`src/rtl/key_event_filter_pkg.sv`:
```
// Shared constants for the keypad event filter: key codes and debounce FSM encoding.
package key_event_filter_pkg;

  localparam int NUM_KEYS = 12;
  localparam int CODE_W   = 4;

  // Key codes follow key_pad bit order: bit i of key_data is key code i.
  localparam logic [CODE_W-1:0] KEY_0  = 4'd0;
  localparam logic [CODE_W-1:0] KEY_1  = 4'd1;
  localparam logic [CODE_W-1:0] KEY_2  = 4'd2;
  localparam logic [CODE_W-1:0] KEY_3  = 4'd3;
  localparam logic [CODE_W-1:0] KEY_4  = 4'd4;
  localparam logic [CODE_W-1:0] KEY_5  = 4'd5;
  localparam logic [CODE_W-1:0] KEY_6  = 4'd6;
  localparam logic [CODE_W-1:0] KEY_7  = 4'd7;
  localparam logic [CODE_W-1:0] KEY_8  = 4'd8;
  localparam logic [CODE_W-1:0] KEY_9  = 4'd9;
  localparam logic [CODE_W-1:0] KEY_10 = 4'd10;
  localparam logic [CODE_W-1:0] KEY_11 = 4'd11;

  localparam logic [1:0] ST_IDLE     = 2'd0;
  localparam logic [1:0] ST_DEBOUNCE = 2'd1;
  localparam logic [1:0] ST_PRESSED  = 2'd2;
  localparam logic [1:0] ST_RELEASE  = 2'd3;

endpackage

```
`src/rtl/key_event_filter_if.sv`:
```
// Event pop channel between the filter (master) and the game logic (slave).
interface key_event_filter_if;
  import key_event_filter_pkg::*;

  logic              ev_valid;
  logic [CODE_W-1:0] ev_code;
  logic              ev_ready;
  logic              ev_overflow;

  modport master (output ev_valid, output ev_code, output ev_overflow, input ev_ready);
  modport slave  (input ev_valid, input ev_code, input ev_overflow, output ev_ready);

endinterface

```
`src/rtl/key_event_filter_fifo.sv`:
```
// Show-ahead event queue; a push into a full queue is dropped unless a pop frees
// a slot on the same edge, and any drop sets a sticky overflow flag.
module key_event_fifo
  import key_event_filter_pkg::*;
#(
  parameter int DEPTH = 4,
  parameter int WIDTH = CODE_W
) (
  input  logic             clk,
  input  logic             rst,
  input  logic             push,
  input  logic [WIDTH-1:0] push_data,
  input  logic             pop,
  output logic [WIDTH-1:0] head,
  output logic             valid,
  output logic             overflow
);

  localparam int PTR_W = (DEPTH > 1) ? $clog2(DEPTH) : 1;
  localparam int CNT_W = $clog2(DEPTH + 1);
  localparam logic [PTR_W-1:0] PTR_LAST = PTR_W'(DEPTH - 1);
  localparam logic [CNT_W-1:0] CNT_FULL = CNT_W'(DEPTH);

  logic [WIDTH-1:0] mem [DEPTH];
  logic [PTR_W-1:0] wr_ptr, rd_ptr;
  logic [CNT_W-1:0] count;
  logic             empty, full, pop_en, push_en;

  assign empty   = (count == '0);
  assign full    = (count == CNT_FULL);
  assign pop_en  = pop && !empty;
  assign push_en = push && (!full || pop_en);
  assign valid   = !empty;
  assign head    = empty ? '0 : mem[rd_ptr];

  // Storage write; contents are only observable through head when non-empty.
  always_ff @(posedge clk) begin
    if (push_en) mem[wr_ptr] <= push_data;
  end

  // Pointer, occupancy and sticky overflow bookkeeping.
  always_ff @(posedge clk or posedge rst) begin
    if (rst) begin
      wr_ptr   <= '0;
      rd_ptr   <= '0;
      count    <= '0;
      overflow <= 1'b0;
    end else begin
      if (push_en) wr_ptr <= (wr_ptr == PTR_LAST) ? '0 : wr_ptr + PTR_W'(1);
      if (pop_en)  rd_ptr <= (rd_ptr == PTR_LAST) ? '0 : rd_ptr + PTR_W'(1);
      if (push_en && !pop_en)      count <= count + CNT_W'(1);
      else if (pop_en && !push_en) count <= count - CNT_W'(1);
      if (push && !push_en) overflow <= 1'b1;
    end
  end

endmodule

```
`src/rtl/key_event_filter.sv`:
```
// Keypad debouncer: one queued key code per physical single-key press.
//
//  state    | meaning
//  ---------+-----------------------------------------------------------
//  IDLE     | no key down; waiting for a one-hot sample
//  DEBOUNCE | candidate key seen; counting stable samples before accepting
//  PRESSED  | press accepted and queued; holding never re-queues
//  RELEASE  | key gone; counting stable absence, return of the key is a bounce
module key_event_filter
  import key_event_filter_pkg::*;
#(
  parameter int DEBOUNCE_CYC = 250000,
  parameter int FIFO_DEPTH   = 4,
  parameter int NKEYS        = NUM_KEYS
) (
  input  logic                 clk,
  input  logic                 rst,
  input  logic [NKEYS-1:0]     key_data,
  output logic                 key_held,
  key_event_filter_if.master   ev
);

  localparam int CNT_W = (DEBOUNCE_CYC > 1) ? $clog2(DEBOUNCE_CYC) : 1;
  localparam logic [CNT_W-1:0] CNT_LAST = CNT_W'(DEBOUNCE_CYC - 1);

  logic [NKEYS-1:0]  k_q;
  logic [1:0]        state;
  logic [CODE_W-1:0] cur;
  logic [CNT_W-1:0]  cnt;
  logic [CODE_W-1:0] k_idx;
  logic              k_onehot, k_is_cur, push;

  assign k_onehot = $onehot(k_q);
  assign k_is_cur = (k_q == (NKEYS'(1) << cur));
  assign push     = (state == ST_DEBOUNCE) && k_is_cur && (cnt == CNT_LAST);
  assign key_held = (state == ST_PRESSED) || (state == ST_RELEASE);

  // Bit index of the sampled key; only used when exactly one bit is set.
  always_comb begin
    k_idx = '0;
    for (int i = 0; i < NKEYS; i++) begin
      if (k_q[i]) k_idx = CODE_W'(i);
    end
  end

  // Single input register; key_data is already in the clk_sys domain.
  always_ff @(posedge clk or posedge rst) begin
    if (rst) k_q <= '0;
    else     k_q <= key_data;
  end

  // Debounce FSM: press and release both need DEBOUNCE_CYC stable samples.
  always_ff @(posedge clk or posedge rst) begin
    if (rst) begin
      state <= ST_IDLE;
      cur   <= '0;
      cnt   <= '0;
    end else begin
      case (state)
        ST_IDLE: begin
          if (k_onehot) begin
            cur   <= k_idx;
            cnt   <= '0;
            state <= ST_DEBOUNCE;
          end
        end
        ST_DEBOUNCE: begin
          if (!k_is_cur) begin
            cnt   <= '0;
            state <= ST_IDLE;
          end else if (cnt == CNT_LAST) begin
            state <= ST_PRESSED;
          end else begin
            cnt <= cnt + CNT_W'(1);
          end
        end
        ST_PRESSED: begin
          if (!k_is_cur) begin
            cnt   <= '0;
            state <= ST_RELEASE;
          end
        end
        default: begin
          if (k_is_cur) begin
            state <= ST_PRESSED;
          end else if (cnt == CNT_LAST) begin
            state <= ST_IDLE;
          end else begin
            cnt <= cnt + CNT_W'(1);
          end
        end
      endcase
    end
  end

  key_event_fifo #(
    .DEPTH (FIFO_DEPTH),
    .WIDTH (CODE_W)
  ) u_fifo (
    .clk       (clk),
    .rst       (rst),
    .push      (push),
    .push_data (cur),
    .pop       (ev.ev_ready),
    .head      (ev.ev_code),
    .valid     (ev.ev_valid),
    .overflow  (ev.ev_overflow)
  );

endmodule

```
`src/flat_wrapper.sv`:
```
// flat-port wrapper written by rule: the top's interface ports become plain ports
module key_event_filter_flat import key_event_filter_pkg::*;
#(
  parameter int DEBOUNCE_CYC = 250000,
  parameter int FIFO_DEPTH   = 4,
  parameter int NKEYS        = NUM_KEYS
)
  (clk, rst, key_data, key_held, ev_ev_valid, ev_ev_code, ev_ev_overflow, ev_ev_ready);
  key_event_filter_if ev_i ();
  input  logic clk;
  input  logic rst;
  input  logic [NKEYS-1:0] key_data;
  output logic key_held;
  output wire logic [$bits(ev_i.ev_valid)-1:0] ev_ev_valid;
  output wire logic [$bits(ev_i.ev_code)-1:0] ev_ev_code;
  output wire logic [$bits(ev_i.ev_overflow)-1:0] ev_ev_overflow;
  input wire logic [$bits(ev_i.ev_ready)-1:0] ev_ev_ready;
  assign ev_ev_valid = ev_i.ev_valid;
  assign ev_ev_code = ev_i.ev_code;
  assign ev_ev_overflow = ev_i.ev_overflow;
  assign ev_i.ev_ready = ev_ev_ready;
  key_event_filter #(.DEBOUNCE_CYC(DEBOUNCE_CYC), .FIFO_DEPTH(FIFO_DEPTH), .NKEYS(NKEYS)) u_core (.clk(clk), .rst(rst), .key_data(key_data), .key_held(key_held), .ev(ev_i));
endmodule
```
`config.mk`:
```
export PLATFORM = asap7
export DESIGN_NAME = key_event_filter_flat
export DESIGN_NICKNAME = d
export VERILOG_FILES = /design/src/rtl/key_event_filter_pkg.sv /design/src/rtl/key_event_filter_if.sv /design/src/rtl/key_event_filter_fifo.sv /design/src/rtl/key_event_filter.sv /design/src/flat_wrapper.sv
export SDC_FILE = /design/constraint.sdc
export NUM_CORES = 1
export LEC_CHECK = 0
export ABC_AREA = 1
export BUFFER_PORTS_ARGS = -buffer_cell BUFx2_ASAP7_75t_R
export CORE_ASPECT_RATIO = 2
export CORE_MARGIN = 3
export CORE_UTILIZATION = 42
export CORNER = BC
export DETAILED_ROUTE_END_ITERATION = 8
export SETUP_SLACK_MARGIN = 50.0
export SLEW_MARGIN = 10
export SYNTH_ARGS = -nofsm -noshare
export SYNTH_HDL_FRONTEND = slang
export SYNTH_HIERARCHICAL = 1
export SYNTH_MINIMUM_KEEP_SIZE = 0
export SYNTH_SLANG_ARGS = --single-unit
export TNS_END_PERCENT = 5
```
`constraint.sdc`:
```
# times in ps, capacitances in fF
create_clock -name clk -period 450 [get_ports clk]
set_input_delay 22.5 -clock clk [delete_from_list [all_inputs] [get_ports clk]]
set_output_delay 22.5 -clock clk [all_outputs]
set_load 10 [all_outputs]
```
=== After elaboration in Yosys (flattened, before gate mapping) ===
Memory sizes are Yosys's and may differ from the RTL's.
Index checks and enable logic that the tools add are counted.

* Add/subtract/negate cells: 16
* Eq/ne operators: 13
* Shifts and indexed selects: 1
* Multiplexer cells: 31
* Reductions and logical operators: 20

{| class="wikitable"
|+ Operators with widths
! kind !! number
|-
| 2-to-1 mux 18 bit || 5
|-
| one-hot mux 18 bit (3 select lines) || 1
|-
| adder 4 bit || 5
|-
| 2-to-1 mux 2 bit || 10
|-
| 2-to-1 mux 4 bit || 5
|-
| adder 18 x 1 -> 18 bit (second input constant) || 1
|-
| == test 18 bit (second input constant) || 1
|-
| 2-to-1 mux 3 bit || 6
|-
| adder 1 x 1 -> 2 bit || 6
|-
| == test 12 bit || 1
|-
| left shift 1 x 4 -> 12 bit (first input constant) || 1
|-
| == test 2 bit (second input constant) || 4
|-
| logical AND 1 bit || 7
|-
| != test 3 bit (second input constant) || 2
|-
| one-hot mux 2 bit (3 select lines) || 1
|-
| nonzero test 5 bit || 1
|-
| adder 2 x 1 -> 2 bit (second input constant) || 2
|-
| == test 4 x 1 -> 1 bit (second input constant) || 1
|-
| logical NOT 1 bit || 4
|-
| AND reduction 4 bit || 1
|-
| adder 3 x 1 -> 3 bit (second input constant) || 1
|-
| == test 3 bit (second input constant) || 1
|-
| logical NOT 3 bit || 1
|-
| 2-to-1 mux 1 bit || 3
|-
| 9 further kinds || 10
|}

* Register bits after elaboration: 44
* RAM bits: 16
* Input port bits: 15
* Output and inout bits: 7
* Logic and storage cells: 90
* Memories: 1

{| class="wikitable"
|+ Memories
! memory !! words !! width !! read ports !! clocked after Yosys merged registers in !! wr ports !! RTL line !! text
|-
| u_core.u_fifo.mem || 4 || 4 || 1 || 0 || 1 || key_event_filter_fifo.sv:24 || <nowiki>logic [WIDTH-1:0] mem [DEPTH];</nowiki>
|}

=== Logic depth before layout (Yosys ltp) ===
Gate-level depths: netlist (run 1).

* Depth after elaboration: 11
* Mapped depth: 19

=== Modules after synthesis ===
Netlist (run 1), hierarchy kept.

{| class="wikitable"
|+ By module, submodules not included
! module !! times used !! cells each !! area each (um2) !! seq. area each (um2)
|-
| key_event_filter || 1 || 376 || 47.939 || 13.647
|-
| key_event_fifo || 1 || 131 || 17.569 || 7.698
|}

=== Worst setup path before layout (run 1) ===
OpenSTA, ideal clock, no wires.

* Kind: register to register
* Start point: register u_core.cur[3]
* End point: register u_core.u_fifo.count[1]
* Setup time: 14.8 ps
* Data arrival time: 370.2 ps
* Required time: 435.2 ps
* Setup slack: 65.0 ps
* Stages on the path, launching flop included: 18
* Buffers on the path: 1
* Clock period less this slack: 385.0 ps
* Cells stage by stage: DFFASRHQNx1 > BUFx3 > INVx1 > NOR2x1 > NAND2x1 > NOR2x1 > AO21x1 > AOI211x1 > NAND3x1 > NOR2x1 > AND5x1 > INVx1 > AOI21x1 > NAND2x1 > INVx1 > FAx1 > AOI21x1 > NOR2x1

* Word-level cells in the longest chain between the ends: 8
* Elaborated cells on any way between the ends: 10
* Those cells by class: eq/ne (1); shift (1); mux (1); reduce/logical (7)

{| class="wikitable"
|+ Ends and longest elaborated chain
! element !! RTL line !! text
|-
| start: declaration || key_event_filter.sv:28 || <nowiki>logic [CODE_W-1:0] cur;</nowiki>
|-
| start signal: assignment || key_event_filter.sv:62 || <nowiki>cur <= k_idx;</nowiki>
|-
| left shift 1 x 4 -> 12 bit (*) || key_event_filter.sv:34 || <nowiki>assign k_is_cur = (k_q == (NKEYS'(1) << cur));</nowiki>
|-
| == test 12 bit (*) || key_event_filter.sv:34 ||
|-
| logical AND 1 bit (*) (2 in a row) || key_event_filter.sv:35 || <nowiki>assign push = (state == ST_DEBOUNCE) && k_is_cur && (cnt == CNT_LAST);</nowiki>
|-
| via u_core.push || key_event_filter.sv:31 || <nowiki>logic k_onehot, k_is_cur, push;</nowiki>
|-
| logical AND 1 bit (*) || key_event_filter_fifo.sv:32 || <nowiki>assign push_en = push && (!full || pop_en);</nowiki>
|-
| logical NOT 1 bit || key_event_filter_fifo.sv:52 || <nowiki>else if (pop_en && !push_en) count <= count - CNT_W'(1);</nowiki>
|-
| logical AND 1 bit || key_event_filter_fifo.sv:52 ||
|-
| nonzero test 2 bit (no source line) || -- ||
|-
| end signal: assignment || key_event_filter_fifo.sv:51 || <nowiki>if (push_en && !pop_en) count <= count + CNT_W'(1);</nowiki>
|-
| end signal: assignment || key_event_filter_fifo.sv:52 ||
|-
| end: declaration || key_event_filter_fifo.sv:26 || <nowiki>logic [CNT_W-1:0] count;</nowiki>
|}

The timed path passes the listed nets; every way through them passes the cells marked *.
A chain may end at the register's enable or synchronous reset.

=== Worst setup path after layout (run 1) ===
* Start point: register u_core.cur[2]
* End point: register u_core.u_fifo.count[2]

The elaborated chain is that of the path after synthesis.

==> flow_summary.rst, run 1 <==
.. list-table::
   :header-rows: 1

   * - Metric
     - Value
   * - IR Drop Worst-Case VDD
     - 2050 uV
   * - Post-synthesis simple-gate area fraction
     - 0.330
   * - Endpoint required time on the critical path
     - ~480 ps
   * - Wirelength per Cell
     - around 1.7 um
   * - Post-layout worst setup margin
     - just under 70 ps
   * - Synthesized-area fraction occupied by adder cells
     - 0.00312
   * - Number of H-tree branching levels
     - 3
   * - Critical path's slowest cell
     - DFFASRHQNx1
   * - Share of final-layout standard cells stronger than drive strength 1
     - 0.288
   * - Arrival time at the worst endpoint
     - 415 ps
   * - TritonRoute pass-1 iters
     - 3
   * - Commonest non-fill, non-tap cells in the layout
     - NAND2x1, BUFx2, INVx1, NOR2x1
   * - Clock slew seen by the registers of the worst setup and hold paths
     - between 15 and 20 ps
   * - Total power
     - about 630 uW
   * - Depth of the most critical reg-to-reg path
     - 17
   * - Start of the worst register-to-register path
     - u_core/cur[2]$_DFFE_PP0P_
   * - Total Die Area
     - ~350 um2
   * - Hold Path Class
     - in2reg
   * - Cell area after technology mapping
     - ~66 um2
   * - Overall track demand over capacity in global routing
     - 0.0445
   * - Post-Syn Area per Cell
     - ~0.13 um2
   * - Slew Viols, Final
     - 0
   * - Via count
     - 4400
   * - Setup Slack @ Placement
     - 33.9 ps
   * - Final Cycle Share
     - 0.851
   * - Half-perimeter wire length after placement
     - between 900 and 1000 um
   * - Main combinational cell family by area after synthesis
     - simple AND/OR/NAND/NOR gates
   * - Family with the most delay on the worst path
     - simple AND/OR/NAND/NOR gates
   * - Total setup violations reported at the end of the flow
     - 0
   * - Overflow after GRT
     - 0
   * - Clock tree skew after final layout
     - 3.56 ps
   * - Worst slack on hold paths
     - between 7 and 8 ps
   * - Result of the run
     - completed
   * - Total leakage power
     - between 40 and 50 nW
   * - TNS Setup
     - 0 ps
   * - Number of warnings printed during yosys synthesis
     - 34
   * - Longest individual stage delay on the worst path
     - around 60 ps
   * - Floorplan Core Area
     - 152 um2
   * - Layout Area Growth over Synthesis
     - 16.5%
   * - Most used cell along the critical path
     - NOR2x1
   * - Later-pin clock latency in the skew report
     - 48 ps
   * - FF-to-FF setup slack
     - 67 ps
   * - Post-detailed-routing wire length
     - 1260 um
   * - Relative max-transition margin
     - 0.263
   * - Setup Crit Path Kind
     - reg2reg
   * - Leading cell type in the layout, fill and taps excluded
     - NAND2x1
   * - TritonCTS buffer count
     - 9
   * - R2r endpoint
     - u_core/u_fifo/count[2]$_DFFE_PP0P_
   * - Layout Cells excl Fill
     - ~740
   * - Number of diodes
     - 0
   * - Resized Gates After CTS
     - 0
   * - 1st-iter DRT viols
     - 74
   * - Highest clock rate
     - between 2000 and 3000 MHz
   * - Area of placed instances
     - 71.3 um2
   * - First-pass GRT wire length
     - slightly above 2000 um
   * - Slew at the pin closest to its max-slew limit
     - about 240 ps
   * - Sort of element at the start of the critical path
     - flip-flop
   * - Post-layout min period
     - ~380 ps
   * - Number of clock sinks
     - 60
   * - Top-level port count
     - 22
   * - Post-synth cell types
     - 31
   * - Setup repair after global routing missed its margin
     - no
   * - Row Count
     - 64
   * - Routed vias/inst
     - around 6
   * - Initial standard-cell utilization of the core
     - 0.431
   * - Remaining antenna violation count
     - 0
   * - Post-synthesis register bit count
     - 60
   * - Critical-path cell list
     - NOR2x1 -> NAND2x1 -> NOR2x1 -> INVx1 -> OA211x2 -> NAND3x1 -> NOR2x1 -> AND5x1 -> INVx1 -> AOI21x1 -> NAND2x1 -> INVx1 -> FAx1 -> NOR2x1 -> AOI21x1 -> OAI21x1 -> NAND2x1
   * - Root buffer cell
     - BUFx4
   * - Routability congestion estimate from global placement
     - ~0.53
   * - Worst-case hold path end point
     - u_core/u_fifo/rd_ptr[0]$_DFFE_PP0P_
   * - Sequential fraction of the synthesis area
     - 0.326
   * - Worst-path fanout max
     - 7
   * - Number of buffers between clock root and the deepest sink
     - 2
   * - Maximum number of pins on one net before global-route repair
     - 37
   * - Gate Count Post-Synth
     - between 500 and 600
   * - Die Width
     - about 15 um
   * - Via count of the first global-routing pass
     - 4365
   * - Die Span Y
     - around 24 um
   * - Total buffers and inverters traversed by the critical path
     - 3
   * - Total Nets Final
     - 625
   * - Post-layout util
     - 0.502
   * - Post-synth ARST share
     - 0.733
   * - TritonCTS clock tree
     - built
   * - Areal power density over the cells
     - a little over 8000 nW/um2
   * - Type of element capturing the critical path
     - flip-flop
   * - Compound-Gate Fraction of Synth Area
     - 0.195
   * - Final design area excluding fillers
     - approximately 76 um2
   * - Number of maximum-capacitance violations
     - 0
   * - Number of buffers added on ports
     - 21
   * - Number of cells on the worst hold path
     - 3
   * - Origin of the worst min-delay path
     - ev_ev_ready
   * - DRC Markers
     - 0
   * - Total instance count after detailed placement
     - between 600 and 700
   * - Xor/xnor share of the synthesized area
     - 0.0788
   * - Primary FF master, synth
     - DFFASRHQNx1
   * - Final Hold Violating Endpoints
     - 0
-- state kept, by name (all words and copies together) (netlist names) --
register,flops
u_core/cnt,18
u_core/cur,4
u_core/k_q,12
u_core/state,2
u_core/u_fifo/count,3
u_core/u_fifo/mem,16
u_core/u_fifo/overflow,1
u_core/u_fifo/rd_ptr,2
u_core/u_fifo/wr_ptr,2
-- synth_stat cells, types with 16 or more instances --
| library cell | n | area [um2] |
|---|---|---|
| AND2x2 | 17 | 1.49 |
| AND3x1 | 19 | 1.66 |
| AO21x1 | 40 | 3.50 |
| AOI21x1 | 25 | 2.92 |
| DFFASRHQNx1 | 44 | 16.7 |
| DFFHQNx1 | 16 | 4.67 |
| INVx1 | 57 | 2.49 |
| NAND2x1 | 68 | 5.95 |
| NAND3x1 | 22 | 3.53 |
| NOR2x1 | 49 | 4.29 |
| OA21x2 | 22 | 2.25 |
| OAI21x1 | 25 | 2.92 |
| XOR2x2 | 25 | 4.01 |
-- report_power, final --
| group | switching [mW] | internal, mW | leakage [nW] | total [mW] |
|---|---|---|---|---|
| logic | 0.162 | 0.0974 | 33.6 | 0.259 |
| clock network | 0.0856 | 0.0983 | 1.65 | 0.184 |
| registers | 0.0134 | 0.171 | 6.76 | 0.185 |
| total | 0.261 | 0.367 | 42.0 | 0.628 |
-- worst reg2reg max path: cells and delay by family, from the launching register on --
kind	cells	stage delay, ps
buf+inv	3	40
flops	1	59
simple gates	9	170
fa+ha+maj	1	37
compound gates	4	62
-- how the worst max path moves through the flow --
stage	from	to	cells after the start
after floorplan	u_core/cur[3]$_DFFE_PP0P_	u_core/u_fifo/count[1]$_DFFE_PP0P_	17
after global placement	u_core/cur[1]$_DFFE_PP0P_	u_core/u_fifo/count[2]$_DFFE_PP0P_	16
after detailed placement	u_core/cur[1]$_DFFE_PP0P_	u_core/u_fifo/count[2]$_DFFE_PP0P_	16
after CTS	u_core/k_q[3]$_DFF_PP0_	u_core/u_fifo/count[2]$_DFFE_PP0P_	15
after global routing	u_core/cur[2]$_DFFE_PP0P_	u_core/u_fifo/count[2]$_DFFE_PP0P_	17
final	u_core/cur[2]$_DFFE_PP0P_	u_core/u_fifo/count[2]$_DFFE_PP0P_	17
-- repair_timing --
| action | CTS | global route |
|---|---|---|
| endpoints found under the setup margin | 2 | 0 |
| setup buffers | 3 | 0 |
| endpoints found under the hold margin | 20 | 0 |
| hold buffers | 38 | 0 |
-- logic make-up after synthesis --
family | Yosys count
AND/OR/NAND/NOR | 217
AO/OA/AOI/OAI | 119
buffers and inverters | 76
flip-flops | 60
XOR/XNOR | 32
other | 2
adder cells (fa/ha/maj) | 1
-- per-layer routing --
metal	global-route usage	wire length (um)
M7	0	0
M6	0	0
M2	0.0754	424
M4	0.0163	74
M5	0.0172	42
M3	0.105	718
-- layout make-up --
cell class	count	area [um2]
Tap cell	128	3.73
Clock inverter	5	0.394
Sequential cell	60	21.3
Timing Repair Buffer	67	5.00
Multi-Input combinational cell	369	39.8
Inverter	58	2.57
Clock buffer	11	1.59
Tie cell	44	1.92
Fill cell	808	75.8
No activity file was read; power rests on OpenSTA's default activity.
==> run 2: changes to the inputs <==
--- a/config.mk
+++ b/config.mk
@@ -12,7 +12,9 @@
 export CORE_UTILIZATION = 42
 export CORNER = BC
 export DETAILED_ROUTE_END_ITERATION = 8
+export REMOVE_ABC_BUFFERS = 1
 export SETUP_SLACK_MARGIN = 50.0
+export SKIP_CTS_REPAIR_TIMING = 1
 export SLEW_MARGIN = 10
 export SYNTH_ARGS = -nofsm -noshare
 export SYNTH_HDL_FRONTEND = slang
==> constraint.sdc (replaced) <==
# times in ps, capacitances in fF
create_clock -name clk -period 470 [get_ports clk]
set_input_delay 23.5 -clock clk [delete_from_list [all_inputs] [get_ports clk]]
set_output_delay 23.5 -clock clk [all_outputs]
set_load 10 [all_outputs]
==> run 2 against run 1 <==
  * Clock skew is 0.17 ps lower
  * Flip-flop and latch count stayed put
  * Combinational power hardly changed
  * Critical endpoint unchanged
  * Largest cell class unchanged
  * Largest power group unchanged
==> flow_summary.rst, run 2 (synthesis results as in run 1) <==
.. list-table::
   :header-rows: 1

   * - Metric
     - Value
   * - Result of the run
     - completed (unchanged)
   * - Arrival time at the worst endpoint
     - 424 ps (was 415 ps)
   * - First-pass GRT wire length
     - 2000 um (was 2060 um)
   * - Hold Path Class
     - in2reg (unchanged)
   * - DRC Markers
     - 0 (unchanged)
   * - Post-layout worst setup margin
     - 79.9 ps (was 67.2 ps)
   * - Clock slew seen by the registers of the worst setup and hold paths
     - 18 ps (about the same)
   * - Start of the worst register-to-register path
     - u_core/cur[3]$_DFFE_PP0P_ (was u_core/cur[2]$_DFFE_PP0P_)
   * - Total Die Area
     - 351 um2 (unchanged)
   * - Total leakage power
     - 43.3 nW (was 42.0 nW)
   * - Initial standard-cell utilization of the core
     - 0.431 (unchanged)
   * - Number of cells on the worst hold path
     - 4 (was 3)
   * - Remaining antenna violation count
     - 0 (unchanged)
   * - Largest register FFs
     - 18 (unchanged)
   * - Share of final-layout standard cells stronger than drive strength 1
     - 0.294 (was 0.288)
   * - Overall track demand over capacity in global routing
     - 0.0438 (was 0.0445)
   * - Wl on M2
     - 418 um (was 424 um)
   * - Sequential Area
     - 21.3 um2 (unchanged)
   * - Clock tree skew after final layout
     - 3.39 ps (was 3.56 ps)
   * - R2r endpoint
     - u_core/u_fifo/count[2]$_DFFE_PP0P_ (unchanged)
   * - Die Width
     - 14.8 um (unchanged)
   * - IR Drop Worst-Case VDD
     - 2920 uV (was 2050 uV)
   * - Depth of the most critical reg-to-reg path
     - 18 (was 17)
   * - Setup Crit Path Kind
     - reg2reg (unchanged)
   * - Number of diodes
     - 0 (unchanged)
   * - Slew at the pin closest to its max-slew limit
     - 231 ps (was 236 ps)
   * - WL M3
     - 754 um (was 718 um)
   * - Register name with the most flops
     - u_core/cnt (unchanged)
   * - Endpoint required time on the critical path
     - 504 ps (was 483 ps)
   * - Post-layout min period
     - 390 ps (was 383 ps)
   * - Number of maximum-capacitance violations
     - 0 (unchanged)
   * - TritonCTS buffer count
     - 9 (unchanged)
   * - Area occupied by multi-input gates
     - 39.8 um2 (unchanged)
   * - Number of buffers between clock root and the deepest sink
     - 2 (unchanged)
   * - Total Nets Final
     - 630 (was 625)
   * - Final Hold Violating Endpoints
     - 0 (unchanged)
   * - Overflow after GRT
     - 0 (unchanged)
   * - Worst-path fanout max
     - 6 (was 7)
   * - Total setup violations reported at the end of the flow
     - 0 (unchanged)
   * - Origin of the worst min-delay path
     - key_data[9] (was ev_ev_ready)
   * - Number of H-tree branching levels
     - 3 (unchanged)
   * - FF-to-FF setup slack
     - 80 ps (was 67 ps)
   * - 1st-iter DRT viols
     - 57 (was 74)
   * - Final Cycle Share
     - 0.830 (was 0.851)
   * - Commonest non-fill, non-tap cells in the layout
     - NAND2x1, BUFx2, INVx1, NOR2x1 (unchanged)
   * - Setup repair after global routing missed its margin
     - no (unchanged)
   * - Relative max-transition margin
     - 0.279 (was 0.263)
   * - Die Span Y
     - 23.7 um (unchanged)
   * - Highest clock rate
     - 2560 MHz (was 2610 MHz)
   * - Row Count
     - 64 (unchanged)
   * - TritonRoute pass-1 iters
     - 4 (was 3)
   * - Largest registers in the final layout
     - u_core/cnt (18), u_core/u_fifo/mem (16), u_core/k_q (12) (unchanged)
   * - Wirelength per Cell
     - 1.71 um (was 1.70 um)
   * - Wire length on M4
     - 72 um (was 74 um)
   * - Maximum number of pins on one net before global-route repair
     - 37 (unchanged)
   * - Leading cell type in the layout, fill and taps excluded
     - NAND2x1 (unchanged)
   * - Number of buffers added on ports
     - 21 (unchanged)
   * - Critical-path cell list
     - INVx1 -> NOR2x1 -> NAND2x1 -> NOR2x1 -> INVx1 -> OA211x2 -> NAND3x1 -> NOR2x1 -> AND5x1 -> INVx1 -> AOI21x1 -> NAND2x1 -> INVx1 -> FAx1 -> NOR2x1 -> AOI21x1 -> OAI21x1 -> NAND2x1 (was NOR2x1 -> NAND2x1 -> NOR2x1 -> INVx1 -> OA211x2 -> NAND3x1 -> NOR2x1 -> AND5x1 -> INVx1 -> AOI21x1 -> NAND2x1 -> INVx1 -> FAx1 -> NOR2x1 -> AOI21x1 -> OAI21x1 -> NAND2x1)
   * - Via count of the first global-routing pass
     - 4141 (was 4365)
   * - Routability congestion estimate from global placement
     - 0.522 (was 0.530)
   * - Worst-case hold path end point
     - u_core/k_q[9]$_DFF_PP0_ (was u_core/u_fifo/rd_ptr[0]$_DFFE_PP0P_)
   * - Later-pin clock latency in the skew report
     - 48 ps (about the same)
   * - Setup Slack @ Placement
     - 47.2 ps (was 33.9 ps)
   * - Number of clock sinks
     - 60 (unchanged)
   * - Floorplan Core Area
     - 152 um2 (unchanged)
   * - Areal power density over the cells
     - 8440 nW/um2 (was 8230 nW/um2)
   * - Critical path's slowest cell
     - DFFASRHQNx1 (unchanged)
   * - TritonCTS clock tree
     - built (unchanged)
   * - Half-perimeter wire length after placement
     - 998 um (was 986 um)
   * - Via count
     - 4430 (was 4400)
   * - Routed vias/inst
     - 5.93 (about the same)
   * - TNS Setup
     - 0 ps (unchanged)
   * - Layout Area Growth over Synthesis
     - 18.1% (was 16.5%)
   * - Number of inserted filler cells in the final layout
     - 825 (was 808)
   * - Longest individual stage delay on the worst path
     - 56 ps (was 59 ps)
   * - Top-level port count
     - 22 (unchanged)
   * - Post-detailed-routing wire length
     - 1280 um (was 1260 um)
   * - Type of element capturing the critical path
     - flip-flop (unchanged)
   * - Sort of element at the start of the critical path
     - flip-flop (unchanged)
   * - Root buffer cell
     - BUFx4 (unchanged)
   * - Post-layout util
     - 0.509 (was 0.502)
   * - Slew Viols, Final
     - 0 (unchanged)
run 2: metal layers:
layer  global-route usage  share of wire
M3                  0.105           0.59
M7                      0              0
M2                 0.0720           0.33
M4                 0.0160          0.056
M6                      0              0
M5                 0.0162          0.026
run 2: power breakdown:
| part | leakage [nW] | internal, mW | switching [mW] |
|---|---|---|---|
| Sequential | 6.76 | 0.164 | 0.0168 |
| Clock | 2.26 | 0.136 | 0.0803 |
| Combinational | 34.3 | 0.102 | 0.153 |
| Total | 43.3 | 0.403 | 0.250 |
run 2: worst max-delay path by stage:
stage	start	endpoint	slack [ps]	cells after the start
after detailed placement	u_core/cur[3]$_DFFE_PP0P_	u_core/u_fifo/count[2]$_DFFE_PP0P_	47	18
after CTS	u_core/cur[3]$_DFFE_PP0P_	u_core/u_fifo/count[2]$_DFFE_PP0P_	43	18
final	u_core/cur[3]$_DFFE_PP0P_	u_core/u_fifo/count[2]$_DFFE_PP0P_	80	18
after floorplan	u_core/cur[3]$_DFFE_PP0P_	u_core/u_fifo/count[1]$_DFFE_PP0P_	29	16
after global routing	u_core/cur[3]$_DFFE_PP0P_	u_core/u_fifo/count[2]$_DFFE_PP0P_	64	18
after global placement	u_core/cur[3]$_DFFE_PP0P_	u_core/u_fifo/count[2]$_DFFE_PP0P_	55	18
run 2: worst max-delay path: cells and delay by family, from the launching register on:
| family | cells | cell delay, ps |
|---|---|---|
| compound gates | 4 | 62 |
| simple gates | 9 | 161 |
| fa+ha+maj | 1 | 37 |
| buf+inv | 4 | 55 |
| flops | 1 | 56 |
run 2: stage by stage:
stage          cells  instance area [um2]  hold slack [ps]  power, mW
6_report         747                 77.4             8.26      0.653
5_1_grt          747                 77.4             5.36      0.673
4_1_cts          698                 73.6            -29.6      0.629
3_5_place_dp     682                 71.0             24.7      0.414
3_3_place_gp     682                 71.0             24.7      0.412
2_1_floorplan    531                 65.6             13.5      0.384
run 2: final cells by class:
cell class                      instances  area share
Clock inverter                          2     0.00264
Sequential cell                        60       0.276
Multi-Input combinational cell        369       0.514
Inverter                               58      0.0332
Timing Repair Buffer                   72      0.0711
Tap cell                              128      0.0482
Tie cell                               44      0.0249
Clock buffer                           14      0.0302
==> run 3: changes to the inputs <==
==> constraint.sdc (replaced) <==
# times in ps, capacitances in fF
create_clock -name clk -period 340 [get_ports clk]
set_input_delay 17 -clock clk [delete_from_list [all_inputs] [get_ports clk]]
set_output_delay 17 -clock clk [all_outputs]
set_load 10 [all_outputs]
==> run 3 against run 2 <==
  * Clock power is 2% higher
  * Fmax rose by 17%
  * Sequential share of layout area is 0.91 points lower
  * Critical path type unchanged
  * Hold slack got worse by 4.4 ps
  * Flip-flop and latch count unchanged
  * Setup slack lost 72 ps
  * Design area grew 3.4%
  * Die area unchanged
  * Largest power group unchanged
==> flow_summary.rst, run 3 (synthesis results as in run 1) <==
.. list-table::
   :header-rows: 1

   * - Metric
     - Value
   * - Post-detailed-routing wire length
     - 1280 um (about the same)
   * - Beginning of the critical path
     - u_core/cur[2]$_DFFE_PP0P_ (was u_core/cur[3]$_DFFE_PP0P_)
   * - Total Die Area
     - 351 um2 (unchanged)
   * - Areal power density over the cells
     - 10800 nW/um2 (was 8440 nW/um2)
   * - Sort of element at the start of the critical path
     - flip-flop (unchanged)
   * - Largest register FFs
     - 18 (unchanged)
   * - Worst-path fanout max
     - 6 (unchanged)
   * - Final design area excluding fillers
     - 80.0 um2 (was 77.4 um2)
   * - Relative max-transition margin
     - 0.278 (was 0.279)
   * - Portion of total power attributed to combinational logic
     - 0.463 (was 0.391)
   * - Clock tree skew after final layout
     - 3.21 ps (was 3.39 ps)
   * - Setup Crit Path Kind
     - reg2reg (unchanged)
   * - Leading cell type in the layout, fill and taps excluded
     - NAND2x1 (unchanged)
   * - Share of total power consumed by net switching
     - 0.401 (was 0.383)
   * - Die Span Y
     - 23.7 um (unchanged)
   * - Depth of the most critical reg-to-reg path
     - 17 (was 18)
   * - Total leakage power
     - 46.1 nW (was 43.3 nW)
   * - Number of buffers between clock root and the deepest sink
     - 2 (unchanged)
   * - Start of the worst register-to-register path
     - u_core/cur[2]$_DFFE_PP0P_ (was u_core/cur[3]$_DFFE_PP0P_)
   * - Number of diodes
     - 0 (unchanged)
   * - Slew at the pin closest to its max-slew limit
     - 231 ps (about the same)
   * - Top-level port count
     - 22 (unchanged)
   * - Via count
     - 4595 (was 4430)
   * - Endpoint required time on the critical path
     - 374 ps (was 504 ps)
   * - Initial standard-cell utilization of the core
     - 0.431 (unchanged)
   * - Overflow after GRT
     - 0 (unchanged)
   * - Setup Slack @ Placement
     - 9.86 ps (was 47.2 ps)
   * - First-pass GRT wire length
     - 2010 um (was 2000 um)
   * - Share of final-layout standard cells stronger than drive strength 1
     - 0.339 (was 0.294)
   * - Highest clock rate
     - 3010 MHz (was 2560 MHz)
   * - Layout Cells excl Fill
     - 779 (was 747)
   * - Post-layout worst setup margin
     - 7.61 ps (was 79.9 ps)
   * - Remaining antenna violation count
     - 0 (unchanged)
   * - Half-perimeter wire length after placement
     - 1000 um (was 998 um)
   * - Cell internal pwr
     - 518 uW (was 403 uW)
   * - Clock slew seen by the registers of the worst setup and hold paths
     - 17 ps (was 18 ps)
   * - Maximum number of pins on one net before global-route repair
     - 37 (unchanged)
   * - Total instance count after detailed placement
     - 706 (was 682)
   * - Register name with the most flops
     - u_core/cnt (unchanged)
   * - Post-layout min period
     - 332 ps (was 390 ps)
   * - Final Hold Violating Endpoints
     - 0 (unchanged)
   * - Slew Viols, Final
     - 0 (unchanged)
   * - IR Drop Worst-Case VDD
     - 3160 uV (was 2920 uV)
   * - Longest individual stage delay on the worst path
     - 53 ps (was 56 ps)
   * - Area of placed instances
     - 73.2 um2 (was 71.0 um2)
   * - Routed vias/inst
     - 5.90 (was 5.93)
   * - Floorplan Core Area
     - 152 um2 (unchanged)
   * - TritonCTS clock tree
     - built (unchanged)
   * - Total setup violations reported at the end of the flow
     - 0 (unchanged)
   * - Final Cycle Share
     - 0.978 (was 0.830)
   * - Number of clock sinks
     - 60 (unchanged)
   * - Critical path's slowest cell
     - DFFASRHQNx1 (unchanged)
   * - Hold Path Class
     - in2async (was in2reg)
   * - Number of buffers added on ports
     - 21 (unchanged)
   * - Row Count
     - 64 (unchanged)
   * - Overall track demand over capacity in global routing
     - 0.0435 (was 0.0438)
   * - Number of H-tree branching levels
     - 3 (unchanged)
   * - Switching power total
     - 346 uW (was 250 uW)
   * - Root buffer cell
     - BUFx4 (unchanged)
   * - Commonest non-fill, non-tap cells in the layout
     - NAND2x1, BUFx2, INVx1, NOR2x1 (unchanged)
   * - Routability congestion estimate from global placement
     - 0.518 (was 0.522)
   * - Number of maximum-capacitance violations
     - 0 (unchanged)
   * - Result of the run
     - completed (unchanged)
   * - Arrival time at the worst endpoint
     - 366 ps (was 424 ps)
   * - TritonRoute pass-1 iters
     - 3 (was 4)
   * - Die Width
     - 14.8 um (unchanged)
   * - R2r endpoint
     - u_core/u_fifo/count[2]$_DFFE_PP0P_ (unchanged)
   * - TritonCTS buffer count
     - 9 (unchanged)
   * - Later-pin clock latency in the skew report
     - 47 ps (was 48 ps)
   * - Total Nets Final
     - 662 (was 630)
   * - Largest registers in the final layout
     - u_core/cnt (18), u_core/u_fifo/mem (16), u_core/k_q (12) (unchanged)
   * - Layout Area Growth over Synthesis
     - 22.1% (was 18.1%)
   * - Via count of the first global-routing pass
     - 4344 (was 4141)
   * - FF-to-FF setup slack
     - 8 ps (was 80 ps)
   * - 1st-iter DRT viols
     - 66 (was 57)
   * - Wirelength per Cell
     - 1.64 um (was 1.71 um)
   * - Sequential share of power
     - 0.281 (was 0.277)
   * - DRC Markers
     - 0 (unchanged)
   * - Setup repair after global routing missed its margin
     - yes (was no)
   * - Type of element capturing the critical path
     - flip-flop (unchanged)
   * - Power share of the clock group
     - 0.257 (was 0.332)
   * - Total power
     - 864 uW (was 653 uW)
   * - Number of inserted filler cells in the final layout
     - 838 (was 825)
   * - Critical-path cell list
     - BUFx3 -> INVx2 -> OR4x1 -> BUFx3 -> AOI221x1 -> NAND2x1 -> NOR2x1 -> AND5x1 -> INVx2 -> AOI21x1 -> NAND2x1 -> INVx1 -> FAx1 -> BUFx3 -> NOR2x1 -> OAI21x1 -> NAND2x1 (was INVx1 -> NOR2x1 -> NAND2x1 -> NOR2x1 -> INVx1 -> OA211x2 -> NAND3x1 -> NOR2x1 -> AND5x1 -> INVx1 -> AOI21x1 -> NAND2x1 -> INVx1 -> FAx1 -> NOR2x1 -> AOI21x1 -> OAI21x1 -> NAND2x1)
run 3: changes by cell type in the layout (fill, tap and decap cells not counted), sizes merged:
cell,delta
BUF,+29
INV,+3
run 3: area by class of cell:
cell class,instances,area [um2],area share
well taps,128,3.73,0.0466
tie cells,44,1.92,0.0241
multi-input cells,369,40.1,0.501
clock inverters,5,0.306,0.00383
inverters,58,2.62,0.0328
repair buffers,104,8.47,0.106
flip-flops and latches,60,21.3,0.267
clock buffers,11,1.53,0.0191
run 3: routing by layer:
| metal | up-vias | global-route usage | wire length [um] |
|---|---|---|---|
| M7 | - | 0 | 0 |
| M6 | 0 | 0 | 0 |
| M5 | 0 | 0.0152 | 30 |
| M4 | 23 | 0.0159 | 75 |
| M3 | 116 | 0.104 | 756 |
| M2 | 2571 | 0.0737 | 418 |
| M1 | 1885 | - | - |
run 3: through the flow:
stage                     TNS, ps  hold slack [ps]  utilization
after floorplan             -2245             7.03            -
after global placement          0             18.2        0.481
after detailed placement        0             18.2        0.481
after CTS                       0            -34.9        0.493
after global routing        -1.49            0.745        0.526
final                           0             3.86        0.526
run 3: power groups by stage:
stage	clock network (mW)	registers (mW)	logic [mW]
floorplan	0	0.263	0.269
global placement	0	0.248	0.351
detailed placement	0	0.248	0.354
CTS	0.226	0.242	0.354
global route	0.235	0.244	0.415
finish	0.222	0.243	0.400
run 3: worst max-delay path by stage:
| stage | slack, ps | cells after the start | endpoint |
|---|---|---|---|
| 2_1_floorplan | -101 | 16 | u_core/u_fifo/count[1]$_DFFE_PP0P_ |
| 4_1_cts | 7 | 18 | u_core/u_fifo/count[2]$_DFFE_PP0P_ |
| 6_report | 8 | 17 | u_core/u_fifo/count[2]$_DFFE_PP0P_ |
| 5_1_grt | -1 | 17 | u_core/u_fifo/count[2]$_DFFE_PP0P_ |
| 3_5_place_dp | 10 | 18 | u_core/u_fifo/count[2]$_DFFE_PP0P_ |
| 3_3_place_gp | 14 | 18 | u_core/u_fifo/count[2]$_DFFE_PP0P_ |
run 3: worst max-delay path, delay by kind of cell (launching register included):
family	cells	cell delay [ps]
AOI/OAI and AO/OA	3	34
adders and majority gates	1	28
buffers and inverters	6	90
DFF	1	53
and+or+nand+nor	7	112
